--- src/rtl/control_sequencer_pkg.sv ---
// Shared definitions for the microcode sequencer: opcodes, control-word layout
// and default geometry.
package control_sequencer_pkg;

    localparam int OPW_DEF   = 4;
    localparam int STEPS_DEF = 5;
    localparam int SW_DEF    = 3;
    localparam int CW_W      = 16;

    typedef enum logic [3:0] {
        OP_NOP = 4'h0,
        OP_LDA = 4'h1,
        OP_ADD = 4'h2,
        OP_SUB = 4'h3,
        OP_STA = 4'h4,
        OP_LDI = 4'h5,
        OP_JMP = 4'h6,
        OP_JC  = 4'h7,
        OP_JZ  = 4'h8,
        OP_OUT = 4'hE,
        OP_HLT = 4'hF
    } opcode_e;

    // Bit positions within the control word
    localparam int CW_PC_OE    = 0;
    localparam int CW_PC_INC   = 1;
    localparam int CW_PC_JMP   = 2;
    localparam int CW_MAR_IN   = 3;
    localparam int CW_RAM_OE   = 4;
    localparam int CW_RAM_IN   = 5;
    localparam int CW_IR_IN    = 6;
    localparam int CW_IR_OE    = 7;
    localparam int CW_A_IN     = 8;
    localparam int CW_A_OE     = 9;
    localparam int CW_B_IN     = 10;
    localparam int CW_ALU_OE   = 11;
    localparam int CW_ALU_SUB  = 12;
    localparam int CW_FLAGS_IN = 13;
    localparam int CW_OUT_IN   = 14;
    localparam int CW_HALT     = 15;

    typedef logic [CW_W-1:0] ctrl_word_t;

endpackage

--- src/rtl/control_sequencer_if.sv ---
// Sequencer <-> datapath connection: instruction/flag inputs and control strobes.
interface control_sequencer_if
    import control_sequencer_pkg::*;
#(
    parameter int OPW = OPW_DEF,
    parameter int SW  = SW_DEF
);
    logic [OPW-1:0] opcode;
    logic           carry_flag;
    logic           zero_flag;
    logic           pc_oe;
    logic           pc_inc;
    logic           pc_jmp;
    logic           mar_in;
    logic           ram_oe;
    logic           ram_in;
    logic           ir_in;
    logic           ir_oe;
    logic           a_in;
    logic           a_oe;
    logic           b_in;
    logic           alu_oe;
    logic           alu_sub;
    logic           flags_in;
    logic           out_in;
    logic           halt;
    logic [SW-1:0]  step;

    modport seq (
        input  opcode, carry_flag, zero_flag,
        output pc_oe, pc_inc, pc_jmp, mar_in, ram_oe, ram_in, ir_in, ir_oe,
               a_in, a_oe, b_in, alu_oe, alu_sub, flags_in, out_in, halt, step
    );

    modport dp (
        output opcode, carry_flag, zero_flag,
        input  pc_oe, pc_inc, pc_jmp, mar_in, ram_oe, ram_in, ir_in, ir_oe,
               a_in, a_oe, b_in, alu_oe, alu_sub, flags_in, out_in, halt, step
    );
endinterface

--- src/rtl/control_sequencer_rom.sv ---
// Combinational microcode table: (step, opcode, flags) -> control word.
// The halt bit here only marks T2 of HLT; the sequencer turns it into state.
module control_rom
    import control_sequencer_pkg::*;
#(
    parameter int OPW = OPW_DEF,
    parameter int SW  = SW_DEF
) (
    input  logic [SW-1:0]  step,
    input  logic [OPW-1:0] opcode,
    input  logic           carry_flag,
    input  logic           zero_flag,
    output ctrl_word_t     cw
);

    always_comb begin
        cw = '0;
        case (step)
            SW'(0): begin
                cw[CW_PC_OE]  = 1'b1;
                cw[CW_MAR_IN] = 1'b1;
            end
            SW'(1): begin
                cw[CW_RAM_OE] = 1'b1;
                cw[CW_IR_IN]  = 1'b1;
                cw[CW_PC_INC] = 1'b1;
            end
            SW'(2): begin
                case (opcode)
                    OPW'(OP_LDA), OPW'(OP_ADD), OPW'(OP_SUB), OPW'(OP_STA): begin
                        cw[CW_IR_OE]  = 1'b1;
                        cw[CW_MAR_IN] = 1'b1;
                    end
                    OPW'(OP_LDI): begin
                        cw[CW_IR_OE] = 1'b1;
                        cw[CW_A_IN]  = 1'b1;
                    end
                    OPW'(OP_JMP): begin
                        cw[CW_IR_OE]  = 1'b1;
                        cw[CW_PC_JMP] = 1'b1;
                    end
                    // Untaken conditional jumps still spend the full instruction time
                    OPW'(OP_JC): begin
                        cw[CW_IR_OE]  = 1'b1;
                        cw[CW_PC_JMP] = carry_flag;
                    end
                    OPW'(OP_JZ): begin
                        cw[CW_IR_OE]  = 1'b1;
                        cw[CW_PC_JMP] = zero_flag;
                    end
                    OPW'(OP_OUT): begin
                        cw[CW_A_OE]   = 1'b1;
                        cw[CW_OUT_IN] = 1'b1;
                    end
                    OPW'(OP_HLT): begin
                        cw[CW_HALT] = 1'b1;
                    end
                    default: ;
                endcase
            end
            SW'(3): begin
                case (opcode)
                    OPW'(OP_LDA): begin
                        cw[CW_RAM_OE] = 1'b1;
                        cw[CW_A_IN]   = 1'b1;
                    end
                    OPW'(OP_ADD), OPW'(OP_SUB): begin
                        cw[CW_RAM_OE] = 1'b1;
                        cw[CW_B_IN]   = 1'b1;
                    end
                    OPW'(OP_STA): begin
                        cw[CW_A_OE]   = 1'b1;
                        cw[CW_RAM_IN] = 1'b1;
                    end
                    default: ;
                endcase
            end
            SW'(4): begin
                case (opcode)
                    OPW'(OP_ADD), OPW'(OP_SUB): begin
                        cw[CW_ALU_OE]   = 1'b1;
                        cw[CW_A_IN]     = 1'b1;
                        cw[CW_FLAGS_IN] = 1'b1;
                        cw[CW_ALU_SUB]  = (opcode == OPW'(OP_SUB));
                    end
                    default: ;
                endcase
            end
            default: ;
        endcase
    end

endmodule

--- src/rtl/control_sequencer.sv ---
// T-state sequencer: owns step/halted state, gates the microcode word with
// clr and halted, and exposes halt during T2 of HLT as well as afterwards.
module control_sequencer
    import control_sequencer_pkg::*;
#(
    parameter int OPW   = OPW_DEF,
    parameter int STEPS = STEPS_DEF,
    parameter int SW    = SW_DEF
) (
    input  logic              clk,
    input  logic              clr,
    control_sequencer_if.seq  bus
);

    localparam logic [SW-1:0] LAST_STEP = SW'(STEPS - 1);

    logic [SW-1:0] step_reg, step_next;
    logic          halted_reg, halted_next;
    ctrl_word_t    rom_cw;
    ctrl_word_t    gated_cw;
    logic          run;

    control_rom #(
        .OPW (OPW),
        .SW  (SW)
    ) u_rom (
        .step       (step_reg),
        .opcode     (bus.opcode),
        .carry_flag (bus.carry_flag),
        .zero_flag  (bus.zero_flag),
        .cw         (rom_cw)
    );

    always_ff @(posedge clk) begin
        if (clr) begin
            step_reg   <= '0;
            halted_reg <= 1'b0;
        end else begin
            step_reg   <= step_next;
            halted_reg <= halted_next;
        end
    end

    // The halting edge also holds step, so a halted machine sits at T2
    always_comb begin
        step_next   = step_reg;
        halted_next = halted_reg;
        if (!halted_reg) begin
            if (rom_cw[CW_HALT]) begin
                halted_next = 1'b1;
            end else if (step_reg == LAST_STEP) begin
                step_next = '0;
            end else begin
                step_next = step_reg + SW'(1);
            end
        end
    end

    assign run = !clr && !halted_reg;

    for (genvar gi = 0; gi < CW_W; gi++) begin : g_gate
        assign gated_cw[gi] = rom_cw[gi] & run;
    end

    assign bus.pc_oe    = gated_cw[CW_PC_OE];
    assign bus.pc_inc   = gated_cw[CW_PC_INC];
    assign bus.pc_jmp   = gated_cw[CW_PC_JMP];
    assign bus.mar_in   = gated_cw[CW_MAR_IN];
    assign bus.ram_oe   = gated_cw[CW_RAM_OE];
    assign bus.ram_in   = gated_cw[CW_RAM_IN];
    assign bus.ir_in    = gated_cw[CW_IR_IN];
    assign bus.ir_oe    = gated_cw[CW_IR_OE];
    assign bus.a_in     = gated_cw[CW_A_IN];
    assign bus.a_oe     = gated_cw[CW_A_OE];
    assign bus.b_in     = gated_cw[CW_B_IN];
    assign bus.alu_oe   = gated_cw[CW_ALU_OE];
    assign bus.alu_sub  = gated_cw[CW_ALU_SUB];
    assign bus.flags_in = gated_cw[CW_FLAGS_IN];
    assign bus.out_in   = gated_cw[CW_OUT_IN];
    assign bus.halt     = (halted_reg && !clr) || gated_cw[CW_HALT];
    assign bus.step     = step_reg;

endmodule
--- src/flat_wrapper.sv ---
// flat-port wrapper written by rule: the top's interface ports become plain ports
module control_sequencer_flat import control_sequencer_pkg::*;
#(
    parameter int OPW   = OPW_DEF,
    parameter int STEPS = STEPS_DEF,
    parameter int SW    = SW_DEF
)
  (clk, clr, bus_opcode, bus_carry_flag, bus_zero_flag, bus_pc_oe, bus_pc_inc, bus_pc_jmp, bus_mar_in, bus_ram_oe, bus_ram_in, bus_ir_in, bus_ir_oe, bus_a_in, bus_a_oe, bus_b_in, bus_alu_oe, bus_alu_sub, bus_flags_in, bus_out_in, bus_halt, bus_step);
  control_sequencer_if #(.OPW(OPW), .SW(SW)) bus_i ();
  input  logic clk;
  input  logic clr;
  input wire logic [$bits(bus_i.opcode)-1:0] bus_opcode;
  input wire logic [$bits(bus_i.carry_flag)-1:0] bus_carry_flag;
  input wire logic [$bits(bus_i.zero_flag)-1:0] bus_zero_flag;
  output wire logic [$bits(bus_i.pc_oe)-1:0] bus_pc_oe;
  output wire logic [$bits(bus_i.pc_inc)-1:0] bus_pc_inc;
  output wire logic [$bits(bus_i.pc_jmp)-1:0] bus_pc_jmp;
  output wire logic [$bits(bus_i.mar_in)-1:0] bus_mar_in;
  output wire logic [$bits(bus_i.ram_oe)-1:0] bus_ram_oe;
  output wire logic [$bits(bus_i.ram_in)-1:0] bus_ram_in;
  output wire logic [$bits(bus_i.ir_in)-1:0] bus_ir_in;
  output wire logic [$bits(bus_i.ir_oe)-1:0] bus_ir_oe;
  output wire logic [$bits(bus_i.a_in)-1:0] bus_a_in;
  output wire logic [$bits(bus_i.a_oe)-1:0] bus_a_oe;
  output wire logic [$bits(bus_i.b_in)-1:0] bus_b_in;
  output wire logic [$bits(bus_i.alu_oe)-1:0] bus_alu_oe;
  output wire logic [$bits(bus_i.alu_sub)-1:0] bus_alu_sub;
  output wire logic [$bits(bus_i.flags_in)-1:0] bus_flags_in;
  output wire logic [$bits(bus_i.out_in)-1:0] bus_out_in;
  output wire logic [$bits(bus_i.halt)-1:0] bus_halt;
  output wire logic [$bits(bus_i.step)-1:0] bus_step;
  assign bus_i.opcode = bus_opcode;
  assign bus_i.carry_flag = bus_carry_flag;
  assign bus_i.zero_flag = bus_zero_flag;
  assign bus_pc_oe = bus_i.pc_oe;
  assign bus_pc_inc = bus_i.pc_inc;
  assign bus_pc_jmp = bus_i.pc_jmp;
  assign bus_mar_in = bus_i.mar_in;
  assign bus_ram_oe = bus_i.ram_oe;
  assign bus_ram_in = bus_i.ram_in;
  assign bus_ir_in = bus_i.ir_in;
  assign bus_ir_oe = bus_i.ir_oe;
  assign bus_a_in = bus_i.a_in;
  assign bus_a_oe = bus_i.a_oe;
  assign bus_b_in = bus_i.b_in;
  assign bus_alu_oe = bus_i.alu_oe;
  assign bus_alu_sub = bus_i.alu_sub;
  assign bus_flags_in = bus_i.flags_in;
  assign bus_out_in = bus_i.out_in;
  assign bus_halt = bus_i.halt;
  assign bus_step = bus_i.step;
  control_sequencer #(.OPW(OPW), .STEPS(STEPS), .SW(SW)) u_core (.clk(clk), .clr(clr), .bus(bus_i));
endmodule
--- config.mk ---
export PLATFORM = asap7
export DESIGN_NAME = control_sequencer_flat
export DESIGN_NICKNAME = d
export VERILOG_FILES = /design/src/rtl/control_sequencer_pkg.sv /design/src/rtl/control_sequencer_if.sv /design/src/rtl/control_sequencer_rom.sv /design/src/rtl/control_sequencer.sv /design/src/flat_wrapper.sv
export SDC_FILE = /design/constraint.sdc
export NUM_CORES = 1
export LEC_CHECK = 0
export BUFFER_PORTS_ARGS = -buffer_cell BUFx4_ASAP7_75t_R
export CAP_MARGIN = 20
export CORE_UTILIZATION = 47
export CORNER = BC
export CTS_CLUSTER_SIZE = 8
export DETAILED_ROUTE_END_ITERATION = 8
export GPL_TIMING_DRIVEN = 0
export PLACE_DENSITY_LB_ADDON = 0.1
export SYNTH_ARGS = -nofsm -noshare
export SYNTH_HDL_FRONTEND = slang
export SYNTH_SLANG_ARGS = --single-unit
--- constraint.sdc ---
# times in ps, capacitances in fF
create_clock -name clk -period 186 [get_ports clk]
set_clock_uncertainty 15 [all_clocks]
set_input_delay 18.6 -clock clk [delete_from_list [all_inputs] [get_ports clk]]
set_output_delay 18.6 -clock clk [all_outputs]
set_load 1 [all_outputs]
==> flow_metrics.tcl, run 1 <==
set metrics [dict create \
    most_common_library_cells_after_synthesis "6 x INVx1_ASAP7_75t_R, 5 x AND2x2_ASAP7_75t_R, 5 x BUFx2_ASAP7_75t_R, 5 x OR3x1_ASAP7_75t_R" \
    fin_ws_ps -13.42 \
    cts.htree.levels 1 \
    die-height_um 6.077 \
    total_power_uw 154.9 \
    design.final.nets 121 \
    postSynthRegisterBits 4 \
    grt_pass1_wl_um 311 \
    core-area_um2 15.31 \
    yosys_top_cell_area_share_pct 14.93 \
    ioPinCount 27 \
    cp.arrival_ps 166 \
    fraction_of_the_yosys_area_taken_by_sequential_cells_pct 14.93 \
    postSynth.asyncResetShare_pct 0 \
    first_global_vias 759 \
    worst_setup_sp_type "flop" \
    post_synth_num_cell_types 27 \
    syn_area_per_cell_um2 0.1101 \
    worstHoldPathType "in2reg" \
    postSynthCellCount 71 \
    worst_setup_path_endpoint "bus_a_oe" \
    placementRows 14 \
    routed-via-count 821 \
    mapped_cell_area_um2 7.815 \
    place_hpwl_um 132.8 \
    drv.max_cap_violation_count 0 \
    fin_setup_tns_ps -90.50 \
    worstReg2RegStart "u_core.bus.step[0]" \
    final.period_utilization_pct 107.2 \
    route.final.wire_length_um 192 \
    insertedDiodeCount 0 \
    area_growth_pct 69.21 \
    unrepaired_setup_endpoints_after_global_routing "true" \
    clock-sinks 4 \
    placed_area_um2 10.98 \
    track_usage_pct 6.546 \
    globalRoutem3Util_pct 12.78 \
    largest_register_ff_count 3 \
    whs_path_depth 3 \
    rr_worst_depth 6 \
    cts_tree "built" \
    design_area_um2 13.22 \
    violated_checks "negative setup slack" \
    clkLatencyLatePin_ps 25 \
    timing.critical_path.from "u_core.halted_reg" \
    seqCellArea_um2 1.181 \
    grt-busiest-layer "M2" \
    clock_tree.buffer_depth 2 \
    combined_area_of_the_multi_input_logic_cells_um2 5.409 \
    postRouteAntennaNets 0 \
    rr_endpoint "u_core.bus.step[0]" \
    grt.m2_usage_pct 14.02 \
    worstPathRequired_ps 152 \
    run_status "complete, but fails checks" \
    syn-num-nets 79 \
    die_area_um2 36.93 \
    worst-slew-pin-transition_ps 31.13 \
    pin_count_of_the_biggest_net_entering_global_routing 9 \
    worst-r2r-setup-slack_ps 24 \
    fin_crit_ps 199.4 \
    crit_type "reg2out" \
    die_width_um 6.077 \
    start_util_pct 51.05 \
    synth_warnings 1 \
    first_pass_iters 2 \
    fin_cells 139 \
    post-synth-top-area-cell "DFFHQNx1_ASAP7_75t_R" \
    io_buffer_count 23 \
    clockRootBuffer "BUFx2_ASAP7_75t_R" \
    drt-vias-per-instance 5.906 \
    timing.final.hold_violations 0 \
    drcViolationCount 0 \
    cts-buffers-inserted 3 \
    global_route.usage.m4_pct 2.125 \
    critPathMaxFanout 6 \
    power_leakage_uw 0.01074 \
    netlist_top_cells_area "DFFHQNx1_ASAP7_75t_R 15%, AND5x2_ASAP7_75t_R 7.5%, AND4x2_ASAP7_75t_R 6.0%" \
    gp_congestion 0.5136 \
    utilization_pct 86.38 \
    path_clk_slew_ps 7 \
    vdd_ir_drop_max_mv 4.663 \
    final_count_of_negative_setup_slack_endpoints 14 \
    fmax_ghz 5.014 \
    end_kind "output port" \
    global_route.overflow_total 0 \
    drive_above_1_share_pct 66.67 \
    post-place-cells 122 \
    pwr_density_cell_nw_per_um2 11710 \
    post-synth-top-count-cell "INVx1_ASAP7_75t_R" \
    wl_per_cell_um 1.381 \
    finalMaxSlewViolations 0 \
    postSynth.topFlopCell "DFFHQNx1_ASAP7_75t_R" \
    number_of_drc_markers_after_the_initial_detailed_route_iteration 20 \
    maxSlewHeadroom_pct 90.27 \
    layout.filler_cells 70 \
]
[stage by stage]
step | setup slack [ps] | hold slack, ps
final | -13.42 | 3.592
after global routing | -18.24 | 3.688
after CTS | -15.40 | 3.361
after detailed placement | -0.6146 | 18.83
after global placement | 0.3311 | 18.69
after floorplan | 19.86 | -1.666
[worst max-delay path, cell delays in order, from the launching register on]
cell                  delay, ps
DFFHQNx1_ASAP7_75t_R         38
BUFx6f_ASAP7_75t_R           17
INVx4_ASAP7_75t_R             6
OR3x2_ASAP7_75t_R            27
OR4x1_ASAP7_75t_R            26
AOI21x1_ASAP7_75t_R          11
BUFx4f_ASAP7_75t_R           14
[per-layer routing]
metal  part of all wire (%)  routed length, µm
M2                       38                 72
M3                       44                 85
M4                       12                 23
M5                      5.7                 11
M6                        0                  0
M7                        0                  0
[final cells by class]
cell class	count	share of cell area (%)
flip-flops and latches	4	8.931
inverters	11	5.402
multi-input cells	48	40.90
well taps	28	6.174
plain buffers	8	6.064
repair buffers	37	30.87
clock buffers	3	1.654
[where the power goes]
part | total, µW | internal [µW] | switching (µW)
logic | 82.4 | 48.1 | 34.3
registers | 37.9 | 36.0 | 1.90
clock network | 34.6 | 21.2 | 13.4
[timing repair]
action | 4_1_cts | 5_1_grt
pin swaps | 9 | 4
hold buffers | 1 | 0
setup buffers | 10 | 3
setup endpoints to repair | 14 | 14
gates resized for setup | 23 | 4
endpoints found under the hold margin | 2 | 0
[how the worst min path moves through the flow]
stage,to,from
floorplan,u_core.bus.step[2],clr
global placement,u_core.halted_reg,clr
detailed placement,u_core.halted_reg,clr
CTS,u_core.halted_reg,clr
global route,u_core.halted_reg,clr
finish,u_core.halted_reg,clr
[kinds of logic after synthesis]
family | after synthesis | synth area share, %
simple gates | 33 | 44.96
buf+inv | 19 | 18.28
compound gates | 13 | 17.72
flops | 4 | 14.93
xor+xnor | 2 | 4.104
[layout by cell type, fill, tap and decap left out, drive strengths merged]
| cell type | count |
|---|---|
| OR4 | 2 |
| AO32 | 2 |
| OR3 | 5 |
| INV | 11 |
| AND2 | 6 |
| DFFHQN | 4 |
| XOR2 | 1 |
| AND4 | 5 |
| NOR2 | 4 |
| OR2 | 1 |
| AOI21 | 4 |
| XNOR2 | 1 |
| AND5 | 2 |
| AND3 | 4 |
| BUF | 48 |
| OA211 | 2 |
| NAND2 | 4 |
| AO21 | 5 |
No activity file was read; power rests on OpenSTA's default activity.
==> run 2, diff against run 1 <==
- clock period: 186 -> 230 ps (I/O delays scaled with it)
==> flow_metrics.tcl, run 2 (synthesis results as in run 1) <==
set metrics [dict create \
    clock-sinks 4 \
    clock_tree.buffer_depth 2 \
    power_leakage_uw 0.007904 \
    worstPathRequired_ps 192 \
    comb_power_share_pct 47.0 \
    grt_pass1_wl_um 267 \
    global_route.overflow_total 0 \
    cts-buffers-inserted 3 \
    worstHoldPathType "in2reg" \
    clockRootBuffer "BUFx2_ASAP7_75t_R" \
    leading_cell_type_in_the_layout_fill_and_taps_excluded "BUFx4_ASAP7_75t_R" \
    place_hpwl_um 132.8 \
    ioPinCount 27 \
    final.period_utilization_pct 94.86 \
    cp.arrival_ps 180 \
    drive_above_1_share_pct 59.18 \
    track_usage_pct 5.559 \
    power.net_switching_uw 34.98 \
    fmax_ghz 4.584 \
    insertedDiodeCount 0 \
    drt-vias-per-instance 5.595 \
    final_cell_mix "23 x BUFx4_ASAP7_75t_R, 9 x BUFx2_ASAP7_75t_R, 6 x INVx1_ASAP7_75t_R, 5 x OR3x1_ASAP7_75t_R, 5 x AND2x2_ASAP7_75t_R" \
    die_area_um2 36.93 \
    critPathMaxFanout 6 \
    cts.htree.levels 1 \
    route.final.wire_length_um 157 \
    final_count_of_negative_setup_slack_endpoints 0 \
    die_width_um 6.077 \
    pin_count_of_the_biggest_net_entering_global_routing 11 \
    finalMaxSlewViolations 0 \
    clock_power_share_pct 24.9 \
    first_pass_iters 2 \
    m3_length_um 62 \
    timing.final.hold_violations 0 \
    power.switching_fraction_pct 31.91 \
    crit_type "reg2out" \
    wl_per_cell_um 1.246 \
    design_area_um2 11.27 \
    seq_power_share_pct 28.1 \
    drcViolationCount 0 \
    start_util_pct 51.05 \
    placed_area_um2 10.98 \
    worst-r2r-setup-slack_ps 83 \
    run_status "completed" \
    area_growth_pct 44.21 \
    design.final.nets 108 \
    cts_tree "built" \
    layout.filler_cells 92 \
    number_of_drc_markers_after_the_initial_detailed_route_iteration 18 \
    routed-via-count 705 \
    critical_path.max_stage_delay_ps 53 \
    largest_register_ff_count 3 \
    first_global_vias 697 \
    vdd_ir_drop_max_mv 3.356 \
    clkLatencyLatePin_ps 25 \
    pwr_density_cell_nw_per_um2 9726 \
    worst-slew-pin-transition_ps 50.20 \
    m4RoutedLength_um 20 \
    core-area_um2 15.31 \
    drv.max_cap_violation_count 0 \
    fin_setup_tns_ps 0 \
    combined_area_of_the_multi_input_logic_cells_um2 5.220 \
    maxSlewHeadroom_pct 84.31 \
    internal_power_uw 74.63 \
    fin_crit_ps 218.2 \
    io_buffer_count 23 \
    unrepaired_setup_endpoints_after_global_routing "false" \
    postRouteAntennaNets 0 \
    gp_congestion 0.5136 \
    m2Wirelength_um 62 \
    die-height_um 6.077 \
    post_cts.repair.setup_buffers 0 \
    path_clk_slew_ps 7 \
    crit_slowest_cell "DFFHQNx1_ASAP7_75t_R" \
    seqCellArea_um2 1.166 \
    end_kind "output port" \
    worst_setup_sp_type "flop" \
    topRoutingLayerUsed "M5" \
    cp_cell_sequence "INVx4, AND3x1, AND5x2, AND2x4, BUFx4" \
    placementRows 14 \
]
## run 2: path summary, 6_finish.rpt
| path | cells past startpoint | start | to |
|---|---|---|---|
| hold reg to reg | 2 | u_core.halted_reg | u_core.halted_reg |
| hold / removal | 3 | clr | u_core.halted_reg |
| setup reg to reg | 5 | u_core.bus.step[1] | u_core.bus.step[0] |
| setup / recovery | 5 | u_core.bus.step[2] | bus_alu_sub |
## run 2: final cells by class
cell class	count	area share (%)
flip-flops and latches	4	10.35
multi-input cells	48	46.31
inverters	11	5.821
well taps	28	7.245
clock buffers	3	1.940
repair buffers	24	21.47
plain buffers	8	6.856
## run 2: stage by stage
stage	cells	utilization (%)	power, µW	worst slack (ps)	hold WS, ps
4_1_cts	126	73.62	110.1	12.22	7.763
5_1_grt	126	73.62	113.4	7.262	8.317
2_1_floorplan	71	-	67.13	59.46	2.734
3_5_place_dp	122	71.71	82.49	38.99	23.23
6_report	126	73.62	109.6	11.83	7.711
3_3_place_gp	122	71.71	82.33	39.93	23.09
## run 2: repair_timing
item	in CTS	in global routing
hold buffers	1	0
resized for setup	0	0
endpoints found under the hold margin	2	0
## run 2: power groups by stage
stage / registers, µW / logic, µW / clock network [µW]
global route: 30.9 / 53.6 / 28.9
floorplan: 31.1 / 36.0 / 0
detailed placement: 31.3 / 51.2 / 0
global placement: 31.2 / 51.1 / 0
finish: 30.8 / 51.5 / 27.3
CTS: 30.8 / 51.7 / 27.6
## run 2: critical path, delay by kind of cell (launching register included)
family	cells	cell delay [ps]
and+or+nand+nor	3	70
DFF	1	53
buffers and inverters	2	31
## run 2: metal layers
layer / up-vias / GRT usage (%)
M7: - / 0
M6: 0 / 0
M5: 0 / 3.398
M4: 12 / 2.952
M3: 42 / 9.701
M2: 355 / 11.52
M1: 296 / -
